The PDK used here is ASAP7 with modified .lib files: the timing, capacitance and power values were changed, while the .lef, .gds and wire RC files are unchanged. All results below are for the modified .lib, and differ from what the original PDK gives.

**src/rtl/collatz_pkg.sv**
```systemverilog
// Shared definitions for the Collatz generator/monitor pair.
// Contents:
//   XW_DEF/KW_DEF/SW_DEF : default widths of the term, the step counter and the seed
//   state_t              : monitor state encoding
//   ERR_*                : err_code values
//   collatz_next(x)      : one Collatz step, returns {ovf, next}; the generator
//                          datapath uses this to produce its next term
package collatz_pkg;

    localparam int XW_DEF = 16;
    localparam int KW_DEF = 20;
    localparam int SW_DEF = 8;

    typedef enum logic [2:0] {
        S_IDLE,
        S_ARMED,
        S_TRACK,
        S_DONE,
        S_ERR
    } state_t;

    localparam logic [1:0] ERR_NONE  = 2'b00;
    localparam logic [1:0] ERR_SEED  = 2'b01;
    localparam logic [1:0] ERR_STEP  = 2'b10;
    localparam logic [1:0] ERR_PROTO = 2'b11;

    // 3x+1 needs two extra bits to be exact for any XW-bit x; anything that
    // lands in those bits cannot be represented as a term and is flagged.
    function automatic logic [XW_DEF:0] collatz_next(input logic [XW_DEF-1:0] x);
        logic [XW_DEF+1:0] wide;
        if (x[0])
            wide = ({2'b00, x} * (XW_DEF+2)'(3)) + (XW_DEF+2)'(1);
        else
            wide = {3'b000, x[XW_DEF-1:1]};
        return {|wide[XW_DEF+1:XW_DEF], wide[XW_DEF-1:0]};
    endfunction

endpackage

```
**src/rtl/collatz_monitor_if.sv**
```systemverilog
// Trajectory stream between the Collatz generator and its readers.
// Signals:
//   x     : current trajectory term
//   x_vld : one-cycle pulse, x holds a newly committed term
//   bs    : generator busy
// Modports: master (generator side, drives), slave (reader side, samples).
interface collatz_monitor_if #(
    parameter int XW = 16
);

    logic [XW-1:0] x;
    logic          x_vld;
    logic          bs;

    modport master (output x, output x_vld, output bs);
    modport slave  (input  x, input  x_vld, input  bs);

endinterface

```
**src/rtl/collatz_step_chk.sv**
```systemverilog
// Combinational check of one trajectory transition.
// Ports:
//   prev  : previously accepted term
//   x     : candidate next term
//   match : x is exactly the Collatz successor of prev
//   ovf   : the successor of prev does not fit in XW bits
module collatz_step_chk #(
    parameter int XW = 16
) (
    input  logic [XW-1:0] prev,
    input  logic [XW-1:0] x,
    output logic          match,
    output logic          ovf
);

    logic [XW+1:0] next_wide;

    // Successor is formed two bits wider than a term so that an odd prev
    // near the top of the range yields a visible overflow rather than a
    // silently wrapped value that might happen to equal x.
    always_comb begin
        next_wide = '0;
        if (prev[0])
            next_wide = ({2'b00, prev} * (XW+2)'(3)) + (XW+2)'(1);
        else
            next_wide = {3'b000, prev[XW-1:1]};
        ovf   = |next_wide[XW+1:XW];
        match = !ovf && (next_wide[XW-1:0] == x);
    end

endmodule

```
**src/rtl/collatz_monitor.sv**
```systemverilog
// Reader/checker for a Collatz trajectory stream.
// Latches the seed on st, checks every committed term against the Collatz
// rule, counts steps, tracks the peak term and reports done or the first
// error (with the step count at which it happened).
// Ports:
//   clk, rst_n : clock, synchronous active-low reset
//   co, st     : seed and start strobe
//   gen        : trajectory stream (x, x_vld, bs), slave side
//   steps      : terms accepted after the seed
//   peak       : largest term seen, seed included
//   done, err  : completion / latched error, held until the next st
//   err_code   : ERR_NONE, ERR_SEED, ERR_STEP or ERR_PROTO
//   err_step   : steps value when the error was latched
//   busy       : tracking in progress (ARMED or TRACK)
module collatz_monitor
    import collatz_pkg::*;
#(
    parameter int            XW        = XW_DEF,
    parameter int            KW        = KW_DEF,
    parameter int            SW        = SW_DEF,
    parameter logic [KW-1:0] MAX_STEPS = 20'hFFFFF
) (
    input  logic                clk,
    input  logic                rst_n,
    input  logic [SW-1:0]       co,
    input  logic                st,
    collatz_monitor_if.slave    gen,
    output logic [KW-1:0]       steps,
    output logic [XW-1:0]       peak,
    output logic                done,
    output logic                err,
    output logic [1:0]          err_code,
    output logic [KW-1:0]       err_step,
    output logic                busy
);

    state_t        state;
    logic [SW-1:0] seed;
    logic [XW-1:0] prev;
    logic          bs_q;
    logic          bs_fell;
    logic          step_match;
    logic          step_ovf;

    collatz_step_chk #(.XW(XW)) u_step_chk (
        .prev  (prev),
        .x     (gen.x),
        .match (step_match),
        .ovf   (step_ovf)
    );

    assign bs_fell = bs_q && !gen.bs;
    assign busy    = (state == S_ARMED) || (state == S_TRACK);

    // Monitor FSM. A term arriving in the same cycle as the bs falling edge
    // is judged first; the protocol error is raised only if that term does
    // not finish the trajectory. Failing cycles leave steps/peak untouched,
    // so err_step always reports the count before the bad cycle.
    always_ff @(posedge clk) begin
        if (!rst_n) begin
            state    <= S_IDLE;
            seed     <= '0;
            prev     <= '0;
            bs_q     <= 1'b0;
            steps    <= '0;
            peak     <= '0;
            done     <= 1'b0;
            err      <= 1'b0;
            err_code <= ERR_NONE;
            err_step <= '0;
        end else begin
            bs_q <= gen.bs;
            case (state)
                S_IDLE, S_DONE, S_ERR: begin
                    if (st) begin
                        seed     <= co;
                        prev     <= '0;
                        steps    <= '0;
                        peak     <= '0;
                        done     <= 1'b0;
                        err_step <= '0;
                        if (co == '0) begin
                            state    <= S_ERR;
                            err      <= 1'b1;
                            err_code <= ERR_SEED;
                        end else begin
                            state    <= S_ARMED;
                            err      <= 1'b0;
                            err_code <= ERR_NONE;
                        end
                    end
                end
                S_ARMED: begin
                    if (gen.x_vld && (gen.x != XW'(seed))) begin
                        state    <= S_ERR;
                        err      <= 1'b1;
                        err_code <= ERR_SEED;
                        err_step <= steps;
                    end else if (gen.x_vld && (seed == SW'(1))) begin
                        peak  <= gen.x;
                        prev  <= gen.x;
                        state <= S_DONE;
                        done  <= 1'b1;
                    end else if (bs_fell) begin
                        state    <= S_ERR;
                        err      <= 1'b1;
                        err_code <= ERR_PROTO;
                        err_step <= steps;
                    end else if (gen.x_vld) begin
                        peak  <= gen.x;
                        prev  <= gen.x;
                        state <= S_TRACK;
                    end
                end
                S_TRACK: begin
                    if (gen.x_vld && !step_ovf && step_match) begin
                        if ((steps == MAX_STEPS) || ((gen.x != XW'(1)) && bs_fell)) begin
                            state    <= S_ERR;
                            err      <= 1'b1;
                            err_code <= ERR_PROTO;
                            err_step <= steps;
                        end else begin
                            steps <= steps + 1'b1;
                            prev  <= gen.x;
                            if (gen.x > peak)
                                peak <= gen.x;
                            if (gen.x == XW'(1)) begin
                                state <= S_DONE;
                                done  <= 1'b1;
                            end
                        end
                    end else if (gen.x_vld) begin
                        state    <= S_ERR;
                        err      <= 1'b1;
                        err_code <= step_ovf ? ERR_PROTO : ERR_STEP;
                        err_step <= steps;
                    end else if (bs_fell) begin
                        state    <= S_ERR;
                        err      <= 1'b1;
                        err_code <= ERR_PROTO;
                        err_step <= steps;
                    end
                end
                default: state <= S_IDLE;
            endcase
        end
    end

endmodule

```
**src/flat_wrapper.sv**
```systemverilog
// flat-port wrapper written by rule: the top's interface ports become plain ports
module collatz_monitor_flat import collatz_pkg::*;
#(
    parameter int            XW        = XW_DEF,
    parameter int            KW        = KW_DEF,
    parameter int            SW        = SW_DEF,
    parameter logic [KW-1:0] MAX_STEPS = 20'hFFFFF
)
  (clk, rst_n, co, st, steps, peak, done, err, err_code, err_step, busy, gen_x, gen_x_vld, gen_bs);
  collatz_monitor_if #(.XW(XW)) gen_i ();
  input  logic clk;
  input  logic rst_n;
  input  logic [SW-1:0] co;
  input  logic st;
  output logic [KW-1:0] steps;
  output logic [XW-1:0] peak;
  output logic done;
  output logic err;
  output logic [1:0] err_code;
  output logic [KW-1:0] err_step;
  output logic busy;
  input wire logic [$bits(gen_i.x)-1:0] gen_x;
  input wire logic [$bits(gen_i.x_vld)-1:0] gen_x_vld;
  input wire logic [$bits(gen_i.bs)-1:0] gen_bs;
  assign gen_i.x = gen_x;
  assign gen_i.x_vld = gen_x_vld;
  assign gen_i.bs = gen_bs;
  collatz_monitor #(.XW(XW), .KW(KW), .SW(SW), .MAX_STEPS(MAX_STEPS)) u_core (.clk(clk), .rst_n(rst_n), .co(co), .st(st), .gen(gen_i), .steps(steps), .peak(peak), .done(done), .err(err), .err_code(err_code), .err_step(err_step), .busy(busy));
endmodule
```
**config.mk**
```make
export PLATFORM = asap7
export DESIGN_NAME = collatz_monitor_flat
export DESIGN_NICKNAME = d
export VERILOG_FILES = /design/src/rtl/collatz_pkg.sv /design/src/rtl/collatz_monitor_if.sv /design/src/rtl/collatz_step_chk.sv /design/src/rtl/collatz_monitor.sv /design/src/flat_wrapper.sv
export SDC_FILE = /design/constraint.sdc
export NUM_CORES = 1
export LEC_CHECK = 0
export ABC_AREA = 1
export BC_NLDM_LIB_FILES = /design/modified/asap7sc7p5t_AO_RVT_FF_nldm_211120.lib /design/modified/asap7sc7p5t_INVBUF_RVT_FF_nldm_220122.lib /design/modified/asap7sc7p5t_OA_RVT_FF_nldm_211120.lib /design/modified/asap7sc7p5t_SIMPLE_RVT_FF_nldm_211120.lib /design/modified/asap7sc7p5t_SEQ_RVT_FF_nldm_220123.lib
export CAP_MARGIN = 20
export CORE_ASPECT_RATIO = 1.1
export CORE_MARGIN = 1
export CORE_UTILIZATION = 59
export CORNER = BC
export CTS_CLUSTER_DIAMETER = 40
export DETAILED_ROUTE_END_ITERATION = 10
export DONT_BUFFER_PORTS = 1
export PLACE_DENSITY = 0.8
export SLEW_MARGIN = 20
export SYNTH_ARGS = -nofsm -noshare
export SYNTH_HDL_FRONTEND = slang
export SYNTH_HIERARCHICAL = 1
export SYNTH_MINIMUM_KEEP_SIZE = 0
export SYNTH_SLANG_ARGS = --single-unit
```
**constraint.sdc**
```tcl
# times in ps, capacitances in fF
create_clock -name clk -period 415 [get_ports clk]
set_input_delay 0 -clock clk [delete_from_list [all_inputs] [get_ports clk]]
set_output_delay 0 -clock clk [all_outputs]
set_load 0.5 [all_outputs]
```
**asap7_excerpts/config.mk**
```make
# Some lines of asap7/config.mk
# The design's config.mk overrides what is set with ?=.
export DONT_USE_CELLS          = *x1p*_ASAP7* *xp*_ASAP7*
export DONT_USE_CELLS          += SDF* ICG*
export MIN_ROUTING_LAYER       ?= M2
export MIN_CLK_ROUTING_LAYER   ?= M4
export MAX_ROUTING_LAYER       ?= M7
```
**asap7_excerpts/tech.lef**
```lef
# Some lines of asap7/lef/asap7_tech_1x_201209.lef
LAYER M1
  TYPE ROUTING ;
  DIRECTION VERTICAL ;
  PITCH 0.036 ;
  WIDTH 0.018 ;
END M1
LAYER M2
  TYPE ROUTING ;
  DIRECTION HORIZONTAL ;
  WIDTH 0.018 ;
  PITCH 0.045 0.036 ;
END M2
LAYER M3
  TYPE ROUTING ;
  DIRECTION VERTICAL ;
  PITCH 0.036 ;
  WIDTH 0.018 ;
END M3
LAYER M4
  TYPE ROUTING ;
  DIRECTION HORIZONTAL ;
  PITCH 0.048 ;
  WIDTH 0.024 ;
END M4
LAYER M5
  TYPE ROUTING ;
  DIRECTION VERTICAL ;
  PITCH 0.048 ;
  WIDTH 0.024 ;
END M5
LAYER M6
  TYPE ROUTING ;
  DIRECTION HORIZONTAL ;
  PITCH 0.064 ;
  WIDTH 0.032 ;
END M6
LAYER M7
  TYPE ROUTING ;
  DIRECTION VERTICAL ;
  PITCH 0.064 ;
  WIDTH 0.032 ;
  TYPE ROUTING ;
  DIRECTION VERTICAL ;
END M7
# Some lines of asap7/lef/asap7sc7p5t_28_R_1x_220121a.lef
SITE asap7sc7p5t
  CLASS CORE ;
  SIZE 0.054 BY 0.270 ;
END asap7sc7p5t
```
**asap7_excerpts/setRC.tcl**
```tcl
# Some lines of asap7/setRC.tcl
# Resistance in kohm and capacitance in fF, per um of wire. Final timing uses extracted values instead.
set_layer_rc -layer M2 -resistance 4.62311E-02 -capacitance 1.84542E-01
set_layer_rc -layer M3 -resistance 3.63251E-02 -capacitance 1.53955E-01
set_layer_rc -layer M4 -resistance 2.03083E-02 -capacitance 1.89434E-01
set_layer_rc -layer M5 -resistance 1.93005E-02 -capacitance 1.71593E-01
set_layer_rc -layer M6 -resistance 1.18619E-02 -capacitance 1.76146E-01
set_layer_rc -layer M7 -resistance 1.25311E-02 -capacitance 1.47030E-01
set_wire_rc -signal -resistance 3.23151E-02 -capacitance 1.73323E-01
set_wire_rc -clock -resistance 5.13971E-02 -capacitance 1.44549E-01
```
**asap7_excerpts/modified/cells.lib**
```liberty
/* modified .lib: these are not the original PDK's values */
/* An excerpt, not the whole library; the values are the modified ones that the flow read. It holds,
   for a selection of cell families, the type with the most instances after synthesis of the first
   run. It also covers part of the worst setup path after layout of the first run. Some of that
   path's arcs have their delay table, with only the index points near the path's slews and loads.
   Further tables are examples, with their first few index points only. Units and nominal
   conditions, the same in each file, are given once. Everything else is left out. */
/* /design/modified/asap7sc7p5t_AO_RVT_FF_nldm_211120.lib (modified) */
library (asap7sc7p5t_AO_RVT_FF_nldm_211120) {
  delay_model : table_lookup;
  capacitive_load_unit (1,ff);
  leakage_power_unit : "1pW";
  time_unit : "1ps";
  voltage_unit : "1V";
  input_threshold_pct_fall : 50;
  input_threshold_pct_rise : 50;
  nom_voltage : 0.77;
  output_threshold_pct_fall : 50;
  output_threshold_pct_rise : 50;
  slew_lower_threshold_pct_fall : 10;
  slew_lower_threshold_pct_rise : 10;
  slew_upper_threshold_pct_fall : 90;
  slew_upper_threshold_pct_rise : 90;
  lu_table_template (delay_template_7x7_x1) {
    variable_1 : input_net_transition;
    variable_2 : total_output_net_capacitance;
  }
  cell (AO21x1_ASAP7_75t_R) {
    area : 0.08748;
    leakage_power () {
      value : 124.663;
    }
    pin (Y) {
      direction : output;
      function : "(A1 * A2) + (B)";
      timing () {
        related_pin : "A1";
        timing_sense : positive_unate;
        timing_type : combinational;
        cell_rise (delay_template_7x7_x1) {
          index_1 ("5, 10, 20");
          index_2 ("0.72, 1.44");
          values ( \
            "18.2121, 21.5719", \
            "19.5089, 22.8741", \
            "21.656, 25.0827" \
          );
        }
      }
    }
    pin (A1) {
      direction : input;
      capacitance : 0.595208;
    }
    pin (A2) {
      direction : input;
      capacitance : 0.608806;
    }
    pin (B) {
      direction : input;
      capacitance : 0.609084;
    }
  }
}
/* /design/modified/asap7sc7p5t_INVBUF_RVT_FF_nldm_220122.lib (modified) */
library (asap7sc7p5t_INVBUF_RVT_FF_nldm_211120) {
  lu_table_template (delay_template_7x7_x1) {
    variable_1 : input_net_transition;
    variable_2 : total_output_net_capacitance;
  }
  cell (BUFx12f_ASAP7_75t_R) {
    area : 0.26244;
    pin (Y) {
      direction : output;
      function : "A";
      timing () {
        related_pin : "A";
        timing_sense : positive_unate;
        timing_type : combinational;
        cell_fall (delay_template_7x7_x1) {
          index_1 ("10, 20, 40");
          index_2 ("5.76, 11.52, 23.04, 46.08");
          values ( \
            "14.6861, 16.5392, 19.6521, 25.1431", \
            "17.8766, 19.744, 22.8753, 28.3813", \
            "22.4978, 24.4609, 27.6959, 33.2978" \
          );
        }
      }
    }
    pin (A) {
      direction : input;
      capacitance : 2.34158;
    }
  }
  cell (BUFx2_ASAP7_75t_R) {
    area : 0.0729;
    leakage_power () {
      value : 200.921;
    }
    pin (Y) {
      direction : output;
      function : "A";
    }
    pin (A) {
      direction : input;
      capacitance : 0.519338;
    }
  }
  cell (INVx1_ASAP7_75t_R) {
    area : 0.04374;
    leakage_power () {
      value : 51.8598;
    }
    pin (Y) {
      direction : output;
      function : "!A";
      timing () {
        related_pin : "A";
        timing_sense : negative_unate;
        timing_type : combinational;
        cell_rise (delay_template_7x7_x1) {
          index_1 ("20, 40");
          index_2 ("0.72, 1.44, 2.88");
          values ( \
            "12.4215, 16.5231, 22.9862", \
            "16.5631, 22.0023, 30.6602" \
          );
        }
      }
    }
    pin (A) {
      direction : input;
      capacitance : 0.74525;
    }
  }
}
/* /design/modified/asap7sc7p5t_OA_RVT_FF_nldm_211120.lib (modified) */
library (asap7sc7p5t_OA_RVT_FF_nldm_211120) {
  lu_table_template (delay_template_7x7_x1) {
    variable_1 : input_net_transition;
    variable_2 : total_output_net_capacitance;
  }
  cell (OAI21x1_ASAP7_75t_R) {
    area : 0.11664;
    leakage_power () {
      value : 206.043;
    }
    pin (Y) {
      direction : output;
      function : "(!A1 * !A2) + (!B)";
      timing () {
        related_pin : "A2";
        timing_sense : negative_unate;
        timing_type : combinational;
        cell_fall (delay_template_7x7_x1) {
          index_1 ("20, 40, 80");
          index_2 ("2.88, 5.76, 11.52");
          values ( \
            "13.6334, 19.7463, 31.4487", \
            "16.5023, 23.2834, 35.6529", \
            "20.3561, 28.6282, 42.7138" \
          );
        }
      }
    }
    pin (A1) {
      direction : input;
      capacitance : 1.33835;
    }
    pin (A2) {
      direction : input;
      capacitance : 1.16523;
    }
    pin (B) {
      direction : input;
      capacitance : 1.4892;
    }
  }
}
/* /design/modified/asap7sc7p5t_SIMPLE_RVT_FF_nldm_211120.lib (modified) */
library (asap7sc7p5t_SIMPLE_RVT_FF_nldm_250407) {
  lu_table_template (delay_template_7x7) {
    variable_1 : input_net_transition;
    variable_2 : total_output_net_capacitance;
  }
  power_lut_template (power_template_7x7) {
    variable_1 : input_transition_time;
    variable_2 : total_output_net_capacitance;
  }
  cell (AND3x1_ASAP7_75t_R) {
    area : 0.08748;
    cell_leakage_power : 127.675;
    leakage_power () {
      value : 127.675;
    }
    pin (Y) {
      direction : output;
      function : "(A * B * C)";
      timing () {
        related_pin : "B";
        timing_sense : positive_unate;
        timing_type : combinational;
        cell_fall (delay_template_7x7) {
          index_1 ("5, 10, 20");
          index_2 ("1.44, 2.88");
          values ( \
            "12.258, 15.6223", \
            "13.8456, 17.2172", \
            "16.4543, 19.8667" \
          );
        }
      }
      internal_power () {
        related_pin : "C";
        rise_power (power_template_7x7) {
          index_1 ("5, 10, 20");
          index_2 ("0.72, 1.44, 2.88");
          values ( \
            "0.307806, 0.316165, 0.326252", \
            "0.29873, 0.306999, 0.317117", \
            "0.290309, 0.295718, 0.304732" \
          );
        }
      }
    }
    pin (A) {
      direction : input;
      capacitance : 0.581457;
    }
    pin (B) {
      direction : input;
      capacitance : 0.545078;
    }
    pin (C) {
      direction : input;
      capacitance : 0.574421;
    }
  }
  cell (MAJx2_ASAP7_75t_R) {
    area : 0.13122;
    cell_leakage_power : 307.129;
    leakage_power () {
      value : 307.129;
    }
    pin (Y) {
      direction : output;
      function : "(A * B) + (A * C) + (B * C)";
      timing () {
        related_pin : "A";
        timing_sense : positive_unate;
        timing_type : combinational;
        cell_rise (delay_template_7x7) {
          index_1 ("5, 10");
          index_2 ("1.44, 2.88, 5.76");
          values ( \
            "19.0902, 22.0437, 27.0963", \
            "20.7494, 23.6983, 28.7386" \
          );
        }
      }
    }
    pin (A) {
      direction : input;
      capacitance : 0.554475;
    }
    pin (B) {
      direction : input;
      capacitance : 1.05059;
    }
    pin (C) {
      direction : input;
      capacitance : 0.90473;
    }
  }
  cell (NAND2x1_ASAP7_75t_R) {
    area : 0.08748;
    cell_leakage_power : 105.153;
    leakage_power () {
      value : 105.153;
    }
    pin (Y) {
      direction : output;
      function : "(!A) + (!B)";
      internal_power () {
        related_pin : "B";
        rise_power (power_template_7x7) {
          index_1 ("5, 10, 20");
          index_2 ("0.72, 1.44, 2.88");
          values ( \
            "0.152805, 0.167066, 0.180113", \
            "0.139367, 0.15174, 0.16613", \
            "0.134617, 0.142018, 0.151948" \
          );
        }
      }
    }
    pin (A) {
      direction : input;
      capacitance : 0.971082;
    }
    pin (B) {
      direction : input;
      capacitance : 0.972495;
    }
  }
  cell (NAND3x2_ASAP7_75t_R) {
    area : 0.2916;
    pin (Y) {
      direction : output;
      function : "(!A) + (!B) + (!C)";
      timing () {
        related_pin : "C";
        timing_sense : negative_unate;
        timing_type : combinational;
        cell_rise (delay_template_7x7) {
          index_1 ("5, 10, 20");
          index_2 ("2.88, 5.76, 11.52, 23.04");
          values ( \
            "11.8087, 15.4629, 22.5626, 36.5403", \
            "13.2881, 16.9532, 24.0758, 38.0689", \
            "16.3585, 20.0458, 27.1816, 41.1957" \
          );
        }
      }
    }
    pin (A) {
      direction : input;
      capacitance : 2.60199;
    }
    pin (B) {
      direction : input;
      capacitance : 2.53885;
    }
    pin (C) {
      direction : input;
      capacitance : 2.35557;
    }
  }
  cell (NOR2x2_ASAP7_75t_R) {
    area : 0.1458;
    cell_leakage_power : 105.511;
    leakage_power () {
      value : 105.511;
    }
    pin (Y) {
      direction : output;
      function : "(!A * !B)";
      timing () {
        related_pin : "A";
        timing_sense : negative_unate;
        timing_type : combinational;
        cell_rise (delay_template_7x7) {
          index_1 ("10, 20");
          index_2 ("1.44, 2.88");
          values ( \
            "13.4929, 16.845", \
            "16.1001, 20.1098" \
          );
        }
      }
    }
    pin (A) {
      direction : input;
      capacitance : 1.7499;
    }
    pin (B) {
      direction : input;
      capacitance : 1.84806;
    }
  }
  cell (OR2x2_ASAP7_75t_R) {
    area : 0.08748;
    cell_leakage_power : 165.538;
    leakage_power () {
      value : 165.538;
    }
    pin (Y) {
      direction : output;
      function : "(A) + (B)";
      timing () {
        related_pin : "A";
        timing_sense : positive_unate;
        timing_type : combinational;
        cell_rise (delay_template_7x7) {
          index_1 ("5, 10, 20");
          index_2 ("1.44, 2.88");
          values ( \
            "20.14, 23.461", \
            "22.3406, 25.653", \
            "26.4881, 29.8004" \
          );
        }
      }
    }
    pin (A) {
      direction : input;
      capacitance : 0.614307;
    }
    pin (B) {
      direction : input;
      capacitance : 0.612085;
    }
  }
  cell (XOR2x2_ASAP7_75t_R) {
    area : 0.16038;
    cell_leakage_power : 176.646;
    leakage_power () {
      value : 176.646;
    }
    pin (Y) {
      direction : output;
      function : "(A * !B) + (!A * B)";
      timing () {
        related_pin : "A";
        timing_sense : non_unate;
        timing_type : combinational;
        cell_rise (delay_template_7x7) {
          index_1 ("5, 10, 20");
          index_2 ("1.44, 2.88, 5.76");
          values ( \
            "34.9716, 38.8856, 45.5483", \
            "37.1931, 41.1133, 47.7746", \
            "41.0565, 44.98, 51.6455" \
          );
        }
      }
    }
    pin (A) {
      direction : input;
      capacitance : 1.08545;
    }
    pin (B) {
      direction : input;
      capacitance : 1.1791;
    }
  }
}
/* /design/modified/asap7sc7p5t_SEQ_RVT_FF_nldm_220123.lib (modified) */
library (asap7sc7p5t_SEQ_RVT_FF_nldm_220123) {
  lu_table_template (delay_template_7x7) {
    variable_1 : input_net_transition;
    variable_2 : total_output_net_capacitance;
  }
  power_lut_template (passive_power_template_7x1) {
    variable_1 : input_transition_time;
  }
  cell (DFFHQNx1_ASAP7_75t_R) {
    area : 0.2916;
    leakage_power () {
      value : 290.847;
    }
    pin (QN) {
      direction : output;
      function : "IQN";
      timing () {
        related_pin : "CLK";
        timing_sense : non_unate;
        timing_type : rising_edge;
        cell_rise (delay_template_7x7) {
          index_1 ("20, 40");
          index_2 ("1.44, 2.88");
          values ( \
            "55.2415, 62.5387", \
            "60.2154, 67.5101" \
          );
        }
      }
    }
    pin (CLK) {
      direction : input;
      capacitance : 0.422828;
      internal_power () {
        when : "(!D * !QN)";
        fall_power (passive_power_template_7x1) {
          index_1 ("5, 10");
          values ( \
            "0.518256, 0.514073" \
          );
        }
      }
    }
    pin (D) {
      direction : input;
      capacitance : 0.503293;
    }
    ff (IQN,IQNN) {
      clocked_on : "CLK";
      next_state : "!D";
    }
  }
}
```
Results with the modified .lib:
The excerpt's cells in the synthesized netlist of the first run --
Cells by type:
- NAND2x1 | number 383, total area 33.505 um^2
- INVx1 | number 134, total area 5.861 um^2
- DFFHQNx1 | number 88, total area 25.661 um^2
- AND3x1 | number 86, total area 7.523 um^2
- NOR2x2 | number 49, total area 7.144 um^2
- OAI21x1 | number 40, total area 4.666 um^2
- AO21x1 | number 34, total area 2.974 um^2
- BUFx2 | number 21, total area 1.531 um^2
- MAJx2 | number 7, total area 0.919 um^2
- BUFx12f | number 6, total area 1.575 um^2
- XOR2x2 | number 4, total area 0.642 um^2
- NAND3x2 | number 3, total area 0.875 um^2
- OR2x2 | number 2, total area 0.175 um^2
- types not in the excerpt (27) | number 311, total area 37.135 um^2
- all cells | number 1168, total area 130.185 um^2

Worst setup path after layout of the first run, arc by arc --
Extracted parasitics: loads include the wires, and delays are computed at the effective capacitance, not at the whole load.
Launch: kind register to register, clock arrival at the launching flip-flop 50.9 ps
Arc by arc:
- DFFHQNx1 | arc CLK->QN, edges rise->rise, wire delay to the input 0.0 ps, input transition 21.4 ps, fanout 2, output load 2.19 fF, cell delay 59.3 ps, output arrival 110.1 ps
- INVx1 | arc A->Y, edges rise->fall, wire delay to the input 0.3 ps, input transition 29.7 ps, fanout 3, output load 4.24 fF, cell delay 28.4 ps, output arrival 138.8 ps
- NAND2x1 | arc A->Y, edges fall->rise, wire delay to the input 0.7 ps, input transition 40.1 ps, fanout 4, output load 4.30 fF, cell delay 26.0 ps, output arrival 165.5 ps
- NAND2x1 | arc A->Y, edges rise->fall, wire delay to the input 0.7 ps, input transition 33.3 ps, fanout 2, output load 2.41 fF, cell delay 11.9 ps, output arrival 178.1 ps
- NAND2x1 | arc B->Y, edges fall->rise, wire delay to the input 0.3 ps, input transition 15.7 ps, fanout 2, output load 2.97 fF, cell delay 14.3 ps, output arrival 192.7 ps
- OAI21x1 | arc A2->Y, edges rise->fall, wire delay to the input 0.2 ps, input transition 22.0 ps, fanout 4, output load 4.55 fF, cell delay 17.4 ps, output arrival 210.3 ps
- INVx1 | arc A->Y, edges fall->rise, wire delay to the input 0.2 ps, input transition 26.9 ps, fanout 1, output load 1.20 fF, cell delay 16.8 ps, output arrival 227.3 ps
- NAND2x1 | arc B->Y, edges rise->fall, wire delay to the input 0.2 ps, input transition 20.2 ps, fanout 1, output load 1.75 fF, cell delay 9.6 ps, output arrival 237.1 ps
- NAND3x1 | arc A->Y, edges fall->rise, wire delay to the input 0.3 ps, input transition 12.9 ps, fanout 2, output load 2.86 fF, cell delay 14.1 ps, output arrival 251.5 ps
- NAND2x1 | arc B->Y, edges rise->fall, wire delay to the input 0.4 ps, input transition 25.6 ps, fanout 1, output load 1.59 fF, cell delay 9.8 ps, output arrival 261.8 ps
- NAND2x1 | arc B->Y, edges fall->rise, wire delay to the input 0.3 ps, input transition 13.1 ps, fanout 1, output load 1.43 fF, cell delay 9.6 ps, output arrival 271.7 ps
- NAND2x1 | arc B->Y, edges rise->fall, wire delay to the input 0.2 ps, input transition 13.0 ps, fanout 1, output load 0.65 fF, cell delay 5.8 ps, output arrival 277.7 ps
- AND3x1 | arc B->Y, edges fall->fall, wire delay to the input 0.1 ps, input transition 6.8 ps, fanout 1, output load 1.50 fF, cell delay 12.9 ps, output arrival 290.6 ps
- NAND3x1 | arc C->Y, edges fall->rise, wire delay to the input 0.2 ps, input transition 9.6 ps, fanout 1, output load 1.13 fF, cell delay 12.2 ps, output arrival 303.0 ps
- NOR2x1 | arc B->Y, edges rise->fall, wire delay to the input 0.1 ps, input transition 15.0 ps, fanout 1, output load 0.65 fF, cell delay 13.0 ps, output arrival 316.1 ps
- AND3x2 | arc A->Y, edges fall->fall, wire delay to the input 0.0 ps, input transition 14.1 ps, fanout 2, output load 2.73 fF, cell delay 15.9 ps, output arrival 332.0 ps
- AND3x4 | arc C->Y, edges fall->fall, wire delay to the input 0.6 ps, input transition 9.9 ps, fanout 2, output load 2.22 fF, cell delay 20.3 ps, output arrival 352.8 ps
- AND2x4 | arc B->Y, edges fall->fall, wire delay to the input 0.2 ps, input transition 7.6 ps, fanout 2, output load 2.94 fF, cell delay 13.7 ps, output arrival 366.7 ps
- NAND3x2 | arc C->Y, edges fall->rise, wire delay to the input 0.2 ps, input transition 7.4 ps, fanout 4, output load 5.92 fF, cell delay 16.3 ps, output arrival 383.2 ps
- NAND3x2 | arc A->Y, edges rise->fall, wire delay to the input 0.3 ps, input transition 25.4 ps, fanout 7, output load 11.70 fF, cell delay 18.7 ps, output arrival 402.2 ps
- BUFx12f | arc A->Y, edges fall->fall, wire delay to the input 2.3 ps, input transition 32.6 ps, fanout 8, output load 14.65 fF, cell delay 22.4 ps, output arrival 427.0 ps
- BUFx12f | arc A->Y, edges fall->fall, wire delay to the input 0.9 ps, input transition 13.8 ps, fanout 6, output load 7.27 fF, cell delay 16.1 ps, output arrival 444.0 ps
- NAND2x1 | arc B->Y, edges fall->rise, wire delay to the input 1.2 ps, input transition 8.9 ps, fanout 1, output load 1.04 fF, cell delay 7.5 ps, output arrival 452.7 ps
- NAND2x1 | arc B->Y, edges rise->fall, wire delay to the input 0.1 ps, input transition 13.9 ps, fanout 1, output load 1.80 fF, cell delay 8.6 ps, output arrival 461.4 ps
- NOR2x2 | arc A->Y, edges fall->rise, wire delay to the input 0.1 ps, input transition 12.3 ps, fanout 1, output load 0.58 fF, cell delay 12.0 ps, output arrival 473.5 ps
End of the path: arrival time 473.5 ps, data required time 454.7 ps, setup slack -18.9 ps

Results with the modified .lib:
==> impl_results.md, run 1 <==
* Post-Syn Area at about 130 sq um
* Mapped Nets at 1197
* Clk sinks at 88
* Fillers at 1032
* Post-route minimum period at 433.9 ps
* DRT Pass-1 Iters at 4
* Cell Rows at 57
* Die height at 17.58 um
* Final Hold Vio Count at 0
* Final setup viols at between 70 and 80
* Ranking of synthesized cells by area: NAND2x1 (26%), DFFHQNx1 (20%), NAND3x1 (9.4%)
* Largest net degree at the start of global routing at roughly 80
* Worst Slack Setup Final at -18.86 ps
* Max-cap violation count at 0
* Fin Clk Skew at 4.527 ps
* Final core area utilization at 69.97%
* Diodes inserted at 0
* CTS max path bufs at 2
* Total CTS buffers at 9
* Sequential-to-total area share from yosys stat at 19.71%
* Routed Antenna Nets at 0
* Vias in the first global route at 9074
* Die width at about 16 um
* Failing checks: setup timing
* Vias at roughly 10000
* I/O pins at 90
* Share of cells above drive strength 1 at 36.88%
* Crit path cell chain: INVx1, NAND2x1, NAND2x1, NAND2x1, OAI21x1, INVx1, NAND2x1, NAND3x1, NAND2x1, NAND2x1, NAND2x1, AND3x1, NAND3x1, NOR2x1, AND3x2, AND3x4, AND2x4, NAND3x2, NAND3x2, BUFx12f, BUFx12f, NAND2x1, NAND2x1, NOR2x2
* Critical-path top delay cell: DFFHQNx1
* Cells after synthesis at between 1000 and 1500
* Vias per cell at 6.736
* Worst hold path type: in2reg
* Cell mode on critical path: NAND2x1
* WL M3 at 1531 um
* CTS Root Cell: BUFx4
* Post-DP Area at 134.0 sq um
* Routability cong. at 0.5989
* Grt ovf at 0
* Post-synthesis cell type count at 40
* Fin nets at about 1400
* Yosys warns at 34
* Power density over the cells at 15360 nW/um^2
* Worst-path maximum fanout at 8
* Die area at roughly 280 sq um
* # port buffers at 0
* Wire length per cell at 1.938 um
* Initial core utilization at 60.02%
* First-pass GRT wire length at about 4200 um
* R2r setup slk at -19 ps
* CP top delay family: simple AND/OR/NAND/NOR gates
* Global Route Usage Sum at 11.29%
* Critical Path AT at 474 ps
* Max-slew headroom at 47.89%
* Skew-Pair Late Insertion Delay at roughly 52 ps
* Critical Path Max Stage Delay at 59 ps
* M4 routed WL at between 200 and 300 um
* Status: finished, violations left
* CP Class: reg2reg
* Drt total wl at 2880 um
* Final Non-Filler Cells at 1486
* Hpwl dp at about 1900 um
* Fin crit share at 104.5%
* P&R area growth vs syn at 16.57%
* CP endpoint kind: flop
* Core ar. at 216.9 sq um
* Peak supply drop at 4564 uV
* Placed Instances at 1297
* CP Launch Type: flop
* CTS H-tree depth at 3
* RSZ-0062 raised after global routing: yes
* Worst hold slack at 3.262 ps
* Remaining DRCs at 0
* WP buf/inv at 4
* Design area at roughly 150 sq um
* Worst EP required at 455 ps
* Leak Pwr at approximately 0.19 uW
* Clk pin slew, worst setup/hold paths at 21 ps
* Worst-Margin Slew at 166.8 ps
* Max Clk Rate at 2305 MHz
* Post-synth top area share at 25.74%
* Synthesis-stage register bit count at 88
* 1st-iter DRT viols at 182
* Slew Limit Fails at 0
* Cell taking the most area after synthesis: NAND2x1
* CTS tree: done
* Synth Area per Inst at 0.1115 sq um
* Wl on M2 at 994 um
## power breakdown
| part | leakage [uW] | internal, uW | switching [uW] |
|---|---|---|---|
| Sequential | 0.0276 | 355 | 92.5 |
| Clock | 0.00326 | 64.8 | 117 |
| Combinational | 0.162 | 636 | 1070 |
## tightest hold or removal path: cells and delay by family
kind                   cells  cell delay, ps
AO/OA/AOI/OAI              1              21
buffers and inverters      4              51
## registers in the layout (all words and copies together) (netlist names)
signal,cells
u_core/err_code,2
u_core/peak,16
u_core/state,3
u_core/bs_q,1
u_core/steps,20
u_core/seed,8
u_core/done,1
u_core/err_step,20
u_core/prev,16
u_core/err,1
## per-stage QoR
stage	setup WS, ps	TNS (ps)	total power (uW)
2_1_floorplan	-3.992	-12.26	1776
3_3_place_gp	-4.609	-19.75	1894
3_5_place_dp	-10.00	-122.1	1911
4_1_cts	-3.403	-25.33	2195
5_1_grt	-33.43	-1891	2417
6_report	-18.86	-817.7	2331
## what timing repair did
action / 4_1_cts / 5_1_grt
pin swaps: 0 / 43
gates cloned: 0 / 4
setup endpoints to repair: 21 / 76
resized for setup: 9 / 30
hold buffers: 123 / 4
setup buffers: 1 / 40
hold endpoints to repair: 88 / 17
## Yosys cell counts
master,n
AND4x1,6
NAND2x1,383
XOR2x2,4
INVx4,3
BUFx16f,2
OAI21x1,40
OA211x2,10
BUFx12f,6
NOR2x2,49
INVx1,134
AND5x1,2
AO21x2,1
MAJx2,7
OAI22x1,2
AO21x1,34
XOR2x1,2
INVx3,5
BUFx2,21
DFFHQNx1,88
AND2x4,7
OR2x2,2
AOI21x1,5
AND3x2,12
OA21x2,25
AND3x1,86
BUFx3,7
INVx2,25
NOR2x1,35
AND2x2,32
BUFx6f,9
OA22x2,4
AND3x4,1
NAND3x1,76
NAND2x2,29
OR3x1,1
BUFx4f,6
NAND3x2,3
INVx5,1
BUFx4,1
AOI22x1,2
## per-layer routing
layer / global-route usage, % / vias up / part of all wire [%]
M1: - / 4025 / -
M5: 2.600 / 0 / 2.8
M3: 25.43 / 608 / 53
M4: 2.842 / 78 / 9.5
M2: 23.55 / 5299 / 35
M6: 0 / 0 / 0
M7: 0 / - / 0
## path summary, 6_finish.rpt
path / start / to / cells after the start
setup reg to reg: u_core/prev[1] / u_core/err_step[6] / 24
hold / removal: co[5] / u_core/seed[5] / 5
hold reg to reg: u_core/prev[15] / u_core/prev[15] / 2
setup / recovery: u_core/prev[1] / u_core/err_step[6] / 24
## final cells by class
type	instances	area, sq um	share of cell area [%]
well taps	114	3.324	2.190
inverters	168	8.252	5.438
multi-input cells	860	91.11	60.03
repair buffers	240	21.53	14.19
flip-flops and latches	88	25.66	16.91
clock buffers	10	1.356	0.8935
clock inverters	6	0.5249	0.3459
## cell usage in the layout, fill, tap and decap left out, types with 11 or more instances in the layout
master	netlist	routed
BUFx2	21	127
AND3x2	12	12
NAND3x1	76	76
NOR2x2	49	57
INVx1	134	121
OA21x2	25	25
AND3x1	86	85
BUFx4	1	11
OAI21x1	40	40
AO21x1	34	34
BUFx3	7	84
NAND2x1	383	375
BUFx6f	9	20
NAND2x2	29	37
DFFHQNx1	88	88
INVx2	25	39
NOR2x1	35	27
AND2x2	32	31
## kinds of logic (layout without fill, tap and decap cells)
| group | Yosys count | count (layout) | share of synthesized area (%) |
|---|---|---|---|
| xor gates and xnor gates | 6 | 6 | 0.7616 |
| buffers and inverters | 220 | 424 | 11.15 |
| and+or+nand+nor | 724 | 724 | 57.52 |
| AOI/OAI and AO/OA | 123 | 123 | 10.15 |
| DFF | 88 | 88 | 19.71 |
| adders and majority gates | 7 | 7 | 0.7056 |
Note: power is estimated with default switching activity, not from simulation.
==> run 2, diff against run 1 <==
CORE_MARGIN = default   (was 1)
CORE_UTILIZATION = 35   (was 59)
HOLD_SLACK_MARGIN = 5.0   (was default)
PLACE_DENSITY = default   (was 0.8)
Results with the modified .lib:
==> run 2 against run 1 <==
  * The flow still finishes with violations (setup timing)
  * Utilization is 28 points lower
  * Critical path depth stayed put
  * Sequential share of layout area is 0.31 points lower
  * Global-route usage is 3.1 points lower
  * Cell count is 4.2% higher
  * Maximum frequency is 3.2% higher
  * Critical path type unchanged
==> impl_results.md, run 2 (synthesis results as in run 1) <==
* Sw Pwr at 1293 uW
* Post-DP Area at 136.8 sq um
* Initial core utilization at 35.49%
* Grt ovf at 0
* Max-slew headroom at 52.90%
* Wl on M2 at 1178 um
* Remaining DRCs at 0
* Reg2reg start: u_core/prev[10]
* Die area at 453.2 sq um
* Fin Clk Skew at 3.872 ps
* Commonest non-fill, non-tap cell in the layout: NAND2x1
* CP Class: reg2reg
* Design area at ~150 sq um
* Clk sinks at 88
* Post-route minimum period at 420.3 ps
* Slew Limit Fails at 0
* Max-cap violation count at 0
* R2R depth at 24
* Worst EP required at 459 ps
* CTS tree: done
* Fin crit share at 101.3%
* Routability cong. at between 0.5 and 0.6
* Critical Path AT at approximately 460 ps
* Reg-to-Reg End: u_core/peak[9]
* Skew-Pair Late Insertion Delay at between 50 and 60 ps
* Hold path start: rst_n
* CP Launch Type: flop
* Area of the multi-input gates at roughly 90 sq um
* Top Registers: u_core/err_step: 20 flops, u_core/steps: 20 flops
* CTS H-tree depth at 3
* Die height at 22.23 um
* Vias per cell at roughly 6.3
* Share of cells above drive strength 1 at between 30% and 40%
* Drt total wl at 3049 um
* DRT Pass-1 Iters at 4
* Most frequent cells in the layout: NAND2x1 (375), BUFx2 (148), INVx1 (119), BUFx3 (95), DFFHQNx1 (88)
* Die width at 20.39 um
* Peak supply drop at 4133 uV
* Worst hold path type: in2reg
* I/O pins at 90
* WHS Endpoint: u_core/err_step[5]
* Worst-Margin Slew at 150.7 ps
* WL M3 at around 1600 um
* Final Hold Vio Count at 0
* CTS Root Cell: BUFx4
* Clock share of power at about 6.7%
* Sw Ratio at 54.43%
* Global Route Usage Sum at roughly 8%
* Setup TNS at -40.31 ps
* Status: finished, violations left
* Hpwl dp at 2154 um
* CP endpoint kind: flop
* Final setup viols at 19
* Comb power frac at 74.6%
* Failing checks: setup timing
* Power density over the cells at roughly 15000 nW/um^2
* P&R area growth vs syn at 18.76%
* M4 routed WL at 217 um
* Routed Antenna Nets at 0
* Leak Pwr at 0.1952 uW
* Worst-path maximum fanout at 5
* R2r setup slk at -5 ps
* Max Clk Rate at 2379 MHz
* Internal Power at around 1100 uW
* 1st-iter DRT viols at 110
* Diodes inserted at 0
* Vias in the first global route at approximately 9400
* DR top layer: M5
* WHS Path Cells at 5
* Worst Slack Setup Final at -5.347 ps
* Fin nets at between 1000 and 1500
* RSZ-0062 raised after global routing: yes
* Fillers at 1910
* Cell Rows at 74
* Wire length per cell at 1.968 um
* Vias at 9775
* Total CTS buffers at 9
* CTS max path bufs at 2
* First-pass GRT wire length at 4680 um
* Clk pin slew, worst setup/hold paths at 22 ps
* # port buffers at 0
* Register area at approximately 26 sq um
* Core ar. at 366.8 sq um
* Largest net degree at the start of global routing at between 70 and 80
* Sequential Power Share at 18.7%
run 2: area by class of cell:
type	instances	area share, %
clock buffers	10	0.6413
clock inverters	6	0.3206
inverters	168	5.375
multi-input cells	860	59.18
flip-flops and latches	88	16.60
well taps	148	2.791
repair buffers	269	15.10
run 2: stage by stage:
stage / worst slack (ps) / hold WS, ps / std cells / util (%) / total power [uW]
after floorplan: -3.992 / -0.6829 / 1168 / - / 1776
after global placement: -5.658 / -0.2576 / 1353 / 37.29 / 1944
after detailed placement: -6.722 / -0.2180 / 1353 / 37.29 / 1956
after CTS: 0.1438 / 5.137 / 1519 / 40.95 / 2251
after global routing: -16.56 / 7.405 / 1549 / 42.15 / 2488
final: -5.347 / 10.22 / 1549 / 42.15 / 2375
run 2: power by group through the flow:
stage	clock, uW	sequential [uW]	combinational (uW)
floorplan	0	445	1330
global placement	0	453	1490
detailed placement	0	454	1500
CTS	165	444	1640
global route	173	452	1860
finish	160	444	1770
run 2: per-layer routing:
layer	up-vias	GRT usage [%]
M1	4079	-
M2	5272	17.57
M3	358	17.44
M4	66	2.742
M5	0	1.852
M6	0	0
M7	-	0
run 2: critical path, stage by stage, from the launching register on:
cell and delay (ps):
DFFHQNx1 58, INVx2 23, INVx3 15, NAND2x1 13
NAND2x2 10, NAND2x2 14, BUFx3 16, OA21x2 22
OAI21x1 15, NAND3x1 16, NAND3x1 9, NAND3x1 10
NAND2x1 7, NAND2x1 9, NOR2x1 15, AND3x2 17
AND3x4 20, NAND2x1 10, OAI21x1 10, AND4x1 21
BUFx6f 20, BUFx3 15, BUFx3 13, NAND3x1 10
AND3x2 21
run 2: worst max path at each step:
stage	cells past startpoint	slack, ps	startpoint	to
finish	24	-5	u_core/prev[10]	u_core/peak[9]
global route	24	-17	u_core/prev[10]	u_core/peak[8]
CTS	25	0.1	u_core/prev[7]	u_core/err_code[0]
detailed placement	22	-7	u_core/prev[0]	u_core/steps[9]
global placement	22	-6	u_core/prev[0]	u_core/steps[9]
floorplan	20	-4	u_core/prev[13]	u_core/steps[18]
run 2: repair_timing:
item,in CTS,in global routing
gates cloned,0,4
setup endpoints to repair,21,62
setup buffers,5,25
hold buffers,145,1
pin swaps,3,22
endpoints found under the hold margin,88,1
==> run 3, diff against run 2 <==
ABC_AREA = default   (was 1)
Results with the modified .lib:
==> run 3 against run 2 <==
  * The run still ends with setup timing unresolved
  * Worst setup slack got worse by 67 ps
  * Sequential power decreased by 23%
  * Sequential share of layout area up 5.1 points
  * Cell count decreased by 30%
  * Final area fell by 24%
  * Non-clock buffer count decreased by 56
  * Routed wire length shrank 18%
  * Combinational power decreased by 40%
  * Synthesized cell count is 32% lower
  * Flip-flop and latch count is the same
  * Critical endpoint is now u_core/steps[6]
  * Largest cell class unchanged
  * Highest routed layer unchanged
==> impl_results.md, run 3 <==
* Failing checks: setup timing
* Cell taking the most area after synthesis: DFFHQNx1
* First-pass GRT wire length at 3817 um
* Worst-Margin Slew at 121.4 ps
* CP Class: reg2reg
* Commonest non-fill, non-tap cell in the layout: BUFx2
* Status: finished, violations left
* Post-synth top area share at between 20% and 30%
* CTS H-tree depth at 3
* Cell Rows at 63
* Wire length per cell at 2.316 um
* Sw Ratio at 46.23%
* Post-Syn Area at approximately 95 sq um
* Max-cap violation count at 0
* Final Hold Vio Count at 0
* Clk pin slew, worst setup/hold paths at 21 ps
* Routability cong. at 0.5551
* Die width at around 18 um
* Register area at 25.66 sq um
* Placed Instances at 923
* Reg2reg start: u_core/prev[5]
* Comb power frac at 67.0%
* Clk sinks at between 80 and 90
* Slew Limit Fails at 0
* Area of the multi-input gates at 63.12 sq um
* Max Clk Rate at 2053 MHz
* Worst EP required at 456 ps
* R2R depth at 16
* Internal Power at 858.4 uW
* Vias in the first global route at 7288
* Power density over the cells at between 10000 and 15000 nW/um^2
* P&R area growth vs syn at 23.98%
* Simple-gate portion of the synthesized area at 24.95%
* Vias at approximately 7700
* 1st-iter DRT viols at 103
* Largest net degree at the start of global routing at about 100
* Cells after synthesis at 789
* CTS Root Cell: BUFx4
* Mapped Nets at 818
* Final core area utilization at 44.40%
* Drt total wl at 2499 um
* Diodes inserted at 0
* Post-synthesis cell type count at 45
* Critical Path AT at 529 ps
* Hpwl dp at 1659 um
* Clock share of power at 11.4%
* DRT Pass-1 Iters at 4
* Sw Pwr at ~740 uW
* CP endpoint kind: flop
* Post-route minimum period at 487.1 ps
* CP Launch Type: flop
* Most numerous cell in the Yosys netlist: INVx1
* Worst hold path type: in2reg
* Compound-Gate Fraction of Synth Area at between 20% and 30%
* Core ar. at 266.4 sq um
* I/O pins at 90
* Worst Slack Setup Final at -72.10 ps
* Yosys warns at 34
* Hold path start: st
* Adder-cell area share of the yosys netlist at 0.4127%
* CTS tree: done
* Final Non-Filler Cells at 1079
* Max-slew headroom at a little over 60%
* Fin nets at between 900 and 1000
* Synthesis-stage register bit count at 88
* Sequential Power Share at 21.5%
* Ranking of synthesized cells by area: DFFHQNx1 (27%), AND2x2 (6.3%), AO21x1 (6.1%)
* Main combinational cell family by area after synthesis: compound AO/OA/AOI/OAI gates
* Worst-path maximum fanout at 5
* Xor and xnor fraction of the mapped netlist area at 10.62%
* Die area at 342.6 sq um
* Most frequent cells in the layout: BUFx2 (110), INVx1 (97), DFFHQNx1 (88), AO21x1 (66), BUFx3 (64)
* Total CTS buffers at 9
* Fillers at approximately 1400
* Routed Antenna Nets at 0
* Top Registers: u_core/err_step: 20 flops, u_core/steps: 20 flops
* Sequential-to-total area share from yosys stat at 26.90%
* Remaining DRCs at 0
* Global Route Usage Sum at 8.774%
* WHS Path Cells at 4
* Fraction of registers with async set/reset at 0%
* Synth cell count leaders: INVx1 (102), DFFHQNx1 (88), AND2x2 (69)
* RSZ-0062 raised after global routing: yes
* Vias per cell at 7.175
* Final setup viols at 79
* Die height at just under 20 um
* Fin Clk Skew at 4.259 ps
* Peak supply drop at 4803 uV
* Grt ovf at 0
* Share of cells above drive strength 1 at 52.15%
* Leak Pwr at 0.1545 uW
* CTS max path bufs at 2
* Skew-Pair Late Insertion Delay at 52 ps
* Fin crit share at 117.4%
* Initial core utilization at 35.81%
* Top FF cell, synth: DFFHQNx1
* Worst Setup SP: u_core/prev[5]
* Synth Area per Inst at 0.1209 sq um
* # port buffers at 0
## run 3: cell types whose count changed after synthesis, moves of 29 or more
cell     delta
NAND2x1   -359
NAND3x1    -73
AND3x1     -58
NOR2x2     -48
AND2x2     +37
AO21x1     +32
INVx1      -32
NAND2x2    -29
OA211x2    +29
XOR2x2     +29
## run 3: cells by family after synthesis
family / Yosys count
AO/OA/AOI/OAI: 218
XOR/XNOR: 63
adder cells (fa/ha/maj): 3
buffers and inverters: 168
flip-flops: 88
AND/OR/NAND/NOR: 249
## run 3: worst max-delay path, cell delays in order, from the launching register on
cell and delay (ps):
DFFHQNx1 68, INVx3 19, AO21x1 30, AO22x2 31, OA222x2 25, OR3x1 38, OR3x1 38, OAI21x1 9
AO31x2 25, AND5x2 23, AND3x1 20, OA211x2 24, OAI21x1 16, BUFx3 23, OR4x1 46, XNOR2x1 18
AND3x2 21
## run 3: timing repair
item                                    CTS  global route
endpoints found under the hold margin    88             2
pin swaps                                35            25
hold buffers                            109             2
setup buffers                            22             6
gates cloned                              4             0
endpoints found under the setup margin   79            79
## run 3: through the flow
step / setup slack (ps) / setup TNS, ps / hold slack, ps / power [uW] / instance area (sq um)
after floorplan: -68.03 / -4332 / -0.6817 / 1151 / 98.79
after global placement: -84.33 / -5546 / -0.2422 / 1289 / 103.3
after detailed placement: -87.86 / -5632 / -0.1856 / 1288 / 103.3
after CTS: -67.85 / -4392 / 5.621 / 1575 / 117.1
after global routing: -84.19 / -5705 / 5.104 / 1656 / 118.3
final: -72.10 / -4730 / 7.826 / 1597 / 118.3
## run 3: worst paths after layout
kind                                       endpoint  slack, ps
worst max register to register      u_core/steps[6]        -72
worst min-delay path               u_core/steps[14]          8
worst max-delay path                u_core/steps[6]        -72
worst min register to register  u_core/err_step[17]         58
## run 3: routing by layer
| metal | up-vias | track usage (%) | routed length [um] |
|---|---|---|---|
| M1 | 3063 | - | - |
| M2 | 4266 | 18.39 | 977 |
| M3 | 349 | 19.41 | 1280 |
| M4 | 64 | 2.346 | 161 |
| M5 | 0 | 2.082 | 80 |
| M6 | 0 | 0 | 0 |
| M7 | - | 0 | 0 |
## run 3: final cells by class
class                   instances  area share, %
repair buffers                213          16.27
clock buffers                  11          1.344
well taps                     126          3.107
repair inverters                1        0.04932
inverters                     103          3.896
flip-flops and latches         88          21.70
clock inverters                 4         0.2589
multi-input cells             533          53.37
## run 3: power groups by stage
| stage | registers, uW | logic, uW | clock network [uW] |
|---|---|---|---|
| 4_1_cts | 344 | 1050 | 185 |
| 6_report | 344 | 1070 | 182 |
| 3_5_place_dp | 352 | 936 | 0 |
| 2_1_floorplan | 346 | 805 | 0 |
| 5_1_grt | 347 | 1110 | 195 |
| 3_3_place_gp | 352 | 937 | 0 |
